## src/rtl/bpu_pkg.sv

```systemverilog
// Shared types for the branch predictor: 2-bit saturating counter, its
// update helper, and the IF->ID prediction record.
package bpu_pkg;

    typedef logic [1:0] cnt_t;

    localparam cnt_t CNT_SNT = 2'd0;
    localparam cnt_t CNT_WNT = 2'd1;
    localparam cnt_t CNT_WT  = 2'd2;
    localparam cnt_t CNT_ST  = 2'd3;

    // Record fields are sized for the widest supported configuration;
    // instances zero-extend into them.
    localparam int unsigned REC_XLEN   = 64;
    localparam int unsigned REC_PIDX_W = 16;

    typedef struct packed {
        logic                  hit;
        logic                  pred;
        logic [REC_XLEN-1:0]   target;
        logic [REC_PIDX_W-1:0] pidx;
    } id_rec_t;

    // Saturating 2-bit counter step
    function automatic cnt_t sat_update(input cnt_t cnt, input logic taken);
        cnt_t res;
        res = cnt;
        if (taken) begin
            if (cnt != CNT_ST) res = cnt + 2'd1;
        end else begin
            if (cnt != CNT_SNT) res = cnt - 2'd1;
        end
        return res;
    endfunction

endpackage

```

## src/rtl/bpu_gshare_if.sv

```systemverilog
// Fetch/decode side bus of the branch predictor.
//   pc_if, pc_id      : PCs in IF and ID
//   data_stall        : pipeline hold
//   is_branch_id, taken_id, target_id : resolved branch info in ID
//   fail, npc         : misprediction flag and next fetch PC (combinational)
interface bpu_gshare_if #(
    parameter int unsigned XLEN = 32
);
    logic [XLEN-1:0] pc_if;
    logic [XLEN-1:0] pc_id;
    logic            data_stall;
    logic            is_branch_id;
    logic            taken_id;
    logic [XLEN-1:0] target_id;
    logic            fail;
    logic [XLEN-1:0] npc;

    modport master (
        output pc_if, pc_id, data_stall, is_branch_id, taken_id, target_id,
        input  fail, npc
    );

    modport slave (
        input  pc_if, pc_id, data_stall, is_branch_id, taken_id, target_id,
        output fail, npc
    );
endinterface

```

## src/rtl/bpu_btb.sv

```systemverilog
// Direct-mapped tagged branch target buffer.
//   clk, rst        : clock, async active-low clear of valid bits
//   rd_word         : lookup word address (pc[XLEN-1:2])
//   rd_hit_c        : lookup hit (combinational)
//   rd_target_c     : stored target at lookup index (combinational)
//   wr_en/wr_word/wr_target : install or overwrite an entry
module bpu_btb #(
    parameter int unsigned XLEN    = 32,
    parameter int unsigned ENTRIES = 16
) (
    input  logic            clk,
    input  logic            rst,
    input  logic [XLEN-3:0] rd_word,
    output logic            rd_hit_c,
    output logic [XLEN-1:0] rd_target_c,
    input  logic            wr_en,
    input  logic [XLEN-3:0] wr_word,
    input  logic [XLEN-1:0] wr_target
);
    localparam int unsigned IDX_W = $clog2(ENTRIES);
    localparam int unsigned TAG_W = XLEN - 2 - IDX_W;

    logic [ENTRIES-1:0] valid;
    logic [TAG_W-1:0]   tag_mem [ENTRIES];
    logic [XLEN-1:0]    tgt_mem [ENTRIES];

    logic [IDX_W-1:0] rd_idx;
    logic [IDX_W-1:0] wr_idx;
    logic [TAG_W-1:0] rd_tag;
    logic [TAG_W-1:0] wr_tag;

    assign rd_idx = rd_word[IDX_W-1:0];
    assign rd_tag = rd_word[XLEN-3:IDX_W];
    assign wr_idx = wr_word[IDX_W-1:0];
    assign wr_tag = wr_word[XLEN-3:IDX_W];

    // Lookup sees pre-write contents; no write bypass
    always_comb begin
        rd_hit_c    = valid[rd_idx] && (tag_mem[rd_idx] == rd_tag);
        rd_target_c = tgt_mem[rd_idx];
    end

    always_ff @(posedge clk or negedge rst) begin
        if (!rst) begin
            valid <= '0;
        end else if (wr_en) begin
            valid[wr_idx] <= 1'b1;
        end
    end

    // Payload arrays are qualified by valid, so they need no reset
    always_ff @(posedge clk) begin
        if (wr_en) begin
            tag_mem[wr_idx] <= wr_tag;
            tgt_mem[wr_idx] <= wr_target;
        end
    end
endmodule

```

## src/rtl/bpu_gshare.sv

```systemverilog
// Branch predictor between IF and ID: BTB + 2-bit counter PHT, resolved in ID.
//   clk, rst : clock, async active-low reset
//   bus      : bpu_gshare_if.slave (pc_if, pc_id, data_stall, is_branch_id,
//              taken_id, target_id in; fail, npc out, both combinational)
// Build option: define BPU_GSHARE_EN to XOR global history into the PHT
// index; otherwise the predictor is bimodal and has no history register.
module bpu_gshare
    import bpu_pkg::*;
#(
    parameter int unsigned XLEN        = 32,
    parameter int unsigned BTB_ENTRIES = 16,
    parameter int unsigned PHT_ENTRIES = 64,
    parameter int unsigned GHR_BITS    = 6
) (
    input logic         clk,
    input logic         rst,
    bpu_gshare_if.slave bus
);
    localparam int unsigned PIDX_W = $clog2(PHT_ENTRIES);

    if (GHR_BITS < 1 || GHR_BITS > PIDX_W) begin : g_bad_ghr
        $error("GHR_BITS must be in 1..log2(PHT_ENTRIES)");
    end
    if (XLEN > REC_XLEN || PIDX_W > REC_PIDX_W) begin : g_bad_rec
        $error("XLEN or PHT index exceeds ID record field width");
    end

    cnt_t            pht [PHT_ENTRIES];
    id_rec_t         id_q;
    id_rec_t         rec_if;
    logic [PIDX_W-1:0] pidx_if;
    logic            btb_hit_c;
    logic [XLEN-1:0] btb_target_c;
    logic            pred_if;
    logic            dir_fail;
    logic            tgt_fail;
    logic            fail_c;
    logic            upd;

    assign upd = !bus.data_stall && bus.is_branch_id;

`ifdef BPU_GSHARE_EN
    logic [GHR_BITS-1:0] ghr;

    assign pidx_if = bus.pc_if[2 +: PIDX_W] ^ PIDX_W'(ghr);

    // Non-speculative history: shifted only by resolved branches
    always_ff @(posedge clk or negedge rst) begin
        if (!rst) begin
            ghr <= '0;
        end else if (upd) begin
            ghr <= GHR_BITS'({ghr, bus.taken_id});
        end
    end
`else
    assign pidx_if = bus.pc_if[2 +: PIDX_W];
`endif

    bpu_btb #(
        .XLEN    (XLEN),
        .ENTRIES (BTB_ENTRIES)
    ) u_btb (
        .clk         (clk),
        .rst         (rst),
        .rd_word     (bus.pc_if[XLEN-1:2]),
        .rd_hit_c    (btb_hit_c),
        .rd_target_c (btb_target_c),
        .wr_en       (upd && bus.taken_id),
        .wr_word     (bus.pc_id[XLEN-1:2]),
        .wr_target   (bus.target_id)
    );

    // IF-stage prediction and the record it leaves for ID
    always_comb begin
        pred_if       = btb_hit_c && (pht[pidx_if] >= CNT_WT);
        rec_if        = '0;
        rec_if.hit    = btb_hit_c;
        rec_if.pred   = pred_if;
        rec_if.target = REC_XLEN'(btb_target_c);
        rec_if.pidx   = REC_PIDX_W'(pidx_if);
    end

    // ID-stage resolution and next fetch PC
    always_comb begin
        dir_fail = bus.is_branch_id ? (id_q.pred ^ bus.taken_id) : id_q.pred;
        tgt_fail = bus.is_branch_id && bus.taken_id && id_q.hit && id_q.pred
                   && (id_q.target != REC_XLEN'(bus.target_id));
        fail_c   = dir_fail || tgt_fail;
        bus.fail = fail_c;
        if (fail_c) begin
            bus.npc = (bus.is_branch_id && bus.taken_id) ? bus.target_id
                                                         : bus.pc_id + XLEN'(4);
        end else if (pred_if) begin
            bus.npc = btb_target_c;
        end else begin
            bus.npc = bus.pc_if + XLEN'(4);
        end
    end

    // A failing ID squashes the wrong-path IF record so it cannot fail again
    always_ff @(posedge clk or negedge rst) begin
        if (!rst) begin
            id_q <= '0;
        end else if (!bus.data_stall) begin
            id_q <= fail_c ? '0 : rec_if;
        end
    end

    always_ff @(posedge clk or negedge rst) begin
        if (!rst) begin
            for (int unsigned i = 0; i < PHT_ENTRIES; i++) begin
                pht[i] <= CNT_WNT;
            end
        end else if (upd) begin
            for (int unsigned i = 0; i < PHT_ENTRIES; i++) begin
                if (id_q.pidx == REC_PIDX_W'(i)) begin
                    pht[i] <= sat_update(pht[i], bus.taken_id);
                end
            end
        end
    end
endmodule

```

## src/flat_wrapper.sv

```systemverilog
// flat-port wrapper written by rule: the top's interface ports become plain ports
module bpu_gshare_flat import bpu_pkg::*;
#(
    parameter int unsigned XLEN        = 32,
    parameter int unsigned BTB_ENTRIES = 16,
    parameter int unsigned PHT_ENTRIES = 64,
    parameter int unsigned GHR_BITS    = 6
)
  (clk, rst, bus_pc_if, bus_pc_id, bus_data_stall, bus_is_branch_id, bus_taken_id, bus_target_id, bus_fail, bus_npc);
  bpu_gshare_if #(.XLEN(XLEN)) bus_i ();
  input logic clk;
  input logic rst;
  input wire logic [$bits(bus_i.pc_if)-1:0] bus_pc_if;
  input wire logic [$bits(bus_i.pc_id)-1:0] bus_pc_id;
  input wire logic [$bits(bus_i.data_stall)-1:0] bus_data_stall;
  input wire logic [$bits(bus_i.is_branch_id)-1:0] bus_is_branch_id;
  input wire logic [$bits(bus_i.taken_id)-1:0] bus_taken_id;
  input wire logic [$bits(bus_i.target_id)-1:0] bus_target_id;
  output wire logic [$bits(bus_i.fail)-1:0] bus_fail;
  output wire logic [$bits(bus_i.npc)-1:0] bus_npc;
  assign bus_i.pc_if = bus_pc_if;
  assign bus_i.pc_id = bus_pc_id;
  assign bus_i.data_stall = bus_data_stall;
  assign bus_i.is_branch_id = bus_is_branch_id;
  assign bus_i.taken_id = bus_taken_id;
  assign bus_i.target_id = bus_target_id;
  assign bus_fail = bus_i.fail;
  assign bus_npc = bus_i.npc;
  bpu_gshare #(.XLEN(XLEN), .BTB_ENTRIES(BTB_ENTRIES), .PHT_ENTRIES(PHT_ENTRIES), .GHR_BITS(GHR_BITS)) u_core (.clk(clk), .rst(rst), .bus(bus_i));
endmodule
```

## config.mk

```make
export PLATFORM = ihp-sg13g2
export DESIGN_NAME = bpu_gshare_flat
export DESIGN_NICKNAME = d
export VERILOG_FILES = /design/src/rtl/bpu_pkg.sv /design/src/rtl/bpu_gshare_if.sv /design/src/rtl/bpu_btb.sv /design/src/rtl/bpu_gshare.sv /design/src/flat_wrapper.sv
export SDC_FILE = /design/constraint.sdc
export NUM_CORES = 2
export LEC_CHECK = 0
export ABC_AREA = 1
export BUFFER_PORTS_ARGS = -buffer_cell sg13g2_buf_1
export CAP_MARGIN = 20
export CORE_MARGIN = 22
export CORE_UTILIZATION = 60
export DETAILED_ROUTE_END_ITERATION = 8
export PLACE_DENSITY = 0.79
export RECOVER_POWER = 25
export SLEW_MARGIN = 30
export SYNTH_ARGS = -nofsm -noshare
export SYNTH_HDL_FRONTEND = slang
export SYNTH_SLANG_ARGS = --single-unit
```

## constraint.sdc

```tcl
create_clock -name clk -period 2.89 [get_ports clk]
set_input_delay 0.289 -clock clk [delete_from_list [all_inputs] [get_ports clk]]
set_output_delay 0.289 -clock clk [all_outputs]
set_load 0.01 [all_outputs]
```

==> out/results.tsv <==
metric	value	unit
synth_largest_area_cell	dfrbpq_1	
setup_violation_total_in_the_final_timing_report	32	
dr.first_iter.drc_count	4696	
grt_overflow	0	
critical_path.max_fanout	3	
finish.instance_area	122800	um2
postRouteAntennaNets	0	
critical_path.reg2reg.endpoint	u_core.id_q[17]$_DFFE_PN0N_	
clock_sinks	1112	
reg2reg_slack	0.16	ns
min_delay_worst_endpoint	u_core.u_btb.tgt_mem[10][7]$_DFFE_PP_	
timing.slew.headroom	0.7425	
cap_violations	0	
powerDensity	349.3	nW/um2
rsz_0062_raised_after_global_routing	true	
number_of_hold_repair_buffers_added_at_the_cts_stage	0	
drt_wl_total	263200	um
most_common_cell_in_the_synthesized_netlist	nand2_1	
clk_transition_reported_paths	0.03	ns
fin_cells	8239	
metal2Wirelength	118100	um
outcome	finished, violations left	
placement.io_buffers	133	
viasPerCell	6.448	
post-route-drc-count	0	
inserted_clock_buffers	188	
fin_worst_hold_slack	0.1476	ns
period_minus_slack	3.182	ns
data_arrival_time_at_the_worst_slack_endpoint	2.89	ns
drtPass1Iterations	6	
p_leak	3487	nW
grt_max_degree	17	
placed_cell_area	111900	um2
routed-wl-metal4	24460	um
yosys_warnings	1	
synth.top_cell.area_share	0.5455	
cts_tree	done	
finalHoldViolCount	0	
worst_r2r_startpoint	u_core.id_q[23]$_DFFE_PN0N_	
rr_worst_depth	13	
worst_hold_path.num_cells	3	
failing_checks	max-fanout violations, negative setup slack	
hpwlAfterDp	201300	um
flow.area_growth_from_synthesis	22.92	%
first_global_vias	50370	
antenna_found_initial	3	
ctsRootBufferMaster	buf_16	
report.final.slew_viol_count	0	
layout_setup_ws	-0.2921	ns
drv_fanout	1	
nWellTaps	0	
sequential_cell_area	54480	um2
synth_cell_types	36	
cp-end-kind	output pin	
routed-via-count	53130	
path_buf_inv	8	
cell_family_with_the_largest_share_of_critical_path_delay	simple AND/OR/NAND/NOR gates	
gp_congestion	0.6208	
metal3WireLength	115600	um
worst_hold_path_type	in -> reg	
worst_path_largest_cell_delay	0.18	ns
postSynthRegisterBits	1112	
syn_area_per_cell	15.46	um2
cts_buffer_depth	4	
crit_path_cell_trace	buf_1, buf_8, nand4_1, buf_4, nor3_2, nand4_1, buf_2, nor3_2, nand4_1, buf_2, nor3_2, buf_8, nand4_1, nor3_2, nand2_1, nand2_1, a21oi_2, nor2_2, o21ai_1, nand3_1, buf_4, buf_8	
commonest_cells_in_the_netlist	nand2_1, o21ai_1, dfrbpq_1, nand3_1, buf_1	
crit_path_top_delay_cell	nand4_1	
max_slew.worst_pin.slew	0.6455	ns
synth_area_leaders	dfrbpq_1, o21ai_1, nand2_1, nand3_1, buf_1	
layout.filler_cells	7011	
hold_path_startpoint	bus_target_id[7]	
fmaxAchievable	314.3	MHz
summed_instance_area_of_the_synthesized_netlist	99880	um2
ys_seq_area_frac	0.5455	
timing_worst_setup_path_type	in -> out	
placedCellCount	7965	
min_period_over_period	1.101	
cts_max_level	5	
worst_clock_skew	0.01575	ns
drt-wirelength-per-cell	31.95	um
top_level_ports	134	
floorplan.die.width	452.0	um
grt.total_usage	0.1613	
grt_pass1_wl	382500	um
chipHeight	452.0	um
insertion_delay	0.42	ns
finalNetCount	8329	
synth-main-ff-cell	dfrbpq_1	
core_area	164800	um2
cp.required	2.60	ns
worst_setup_path_start_kind	input pin	
synthCells	6459	
fp-row-count	107	
preCtsSetupSlack	-0.5534	ns
share_of_cells_above_drive_strength_1	0.06544	
final.setup.tns	-4.903	ns
worst-path-stages	22	
multi_input_comb_area	39430	um2
ir_drop	8396	uV
starting_density_of_the_core	0.6060	
dieArea	204300	um2
[through the flow]
stage | util | total power [W]
floorplan | - | 0.02641
global placement | 0.6787 | 0.02758
detailed placement | 0.6788 | 0.02778
CTS | 0.7427 | 0.04260
global route | 0.7449 | 0.04378
finish | 0.7449 | 0.04289
[layer usage]
layer   part of all wire  GRT usage  vias up
Metal5             0.019    0.01085        -
Metal4             0.093    0.01662      192
Metal3              0.44     0.2579     3238
Metal2              0.45     0.3709    24530
Metal1                 -          -    25170
[cell type report]
type	instances	area share
timing repair buffer	1274	0.09442
tie	928	0.05486
sequential	1112	0.4438
multi-input combinational	4457	0.3211
antenna	2	0.00008867
inverter	267	0.01219
clock buffer	199	0.07352
[logic make-up (layout without fill, tap and decap cells)]
| logic type | count (synthesis) | in the layout | share of synthesized area |
|---|---|---|---|
| and+or+nand+nor | 2683 | 2683 | 0.2189 |
| AOI/OAI and AO/OA | 1687 | 1687 | 0.1601 |
| DFF | 1112 | 1112 | 0.5455 |
| buffers and inverters | 889 | 1740 | 0.06251 |
| xor gates and xnor gates | 78 | 78 | 0.01134 |
| muxes | 9 | 9 | 0.001635 |
| other | 1 | 930 | 0.00007267 |
[power by group]
part,internal (W),switching (W)
registers,0.0235,0.000802
clock network,0.0100,0.00492
logic,0.00147,0.00221
total,0.0349,0.00794
[registers in the layout, indices dropped and copies added, names as in the netlist]
| register | count |
|---|---|
| u_core.id_q | 40 |
| u_core.u_btb.tag_mem | 416 |
| u_core.u_btb.tgt_mem | 512 |
| u_core.pht | 128 |
| u_core.u_btb.valid | 16 |
[cell usage in the layout (no fill, tap or decap), types with 110 or more instances in the layout]
master and instances:
a21oi_1 245, a22oi_1 129, buf_1 1031, buf_16 217
buf_2 110, dfrbpq_1 1108, inv_1 259, nand2_1 1281
nand2b_1 445, nand3_1 566, nor2_1 176, o21ai_1 1208
tiehi 928
[worst register-to-register path: cells and delay by family (launching register included)]
family          cells  stage delay, ns
buf+inv             5            0.84
compound gates      2            0.24
simple gates        5            0.98
xor+xnor            1            0.34
flops               1            0.19
[how the worst max path moves through the flow]
stage	start	endpoint
finish	bus_pc_id[6]	bus_npc[29]
global route	bus_pc_id[3]	bus_npc[29]
CTS	bus_pc_id[4]	bus_npc[29]
detailed placement	bus_pc_if[2]	bus_npc[15]
global placement	bus_pc_if[2]	bus_npc[15]
floorplan	bus_pc_if[2]	bus_npc[31]
[what timing repair did]
item                                    CTS  global route
gates resized for setup                 181            60
pin swaps                                83            44
cloned                                    0             0
setup buffers                            98            21
endpoints found under the setup margin   32            32
Power figures use the tool's default switching activity.
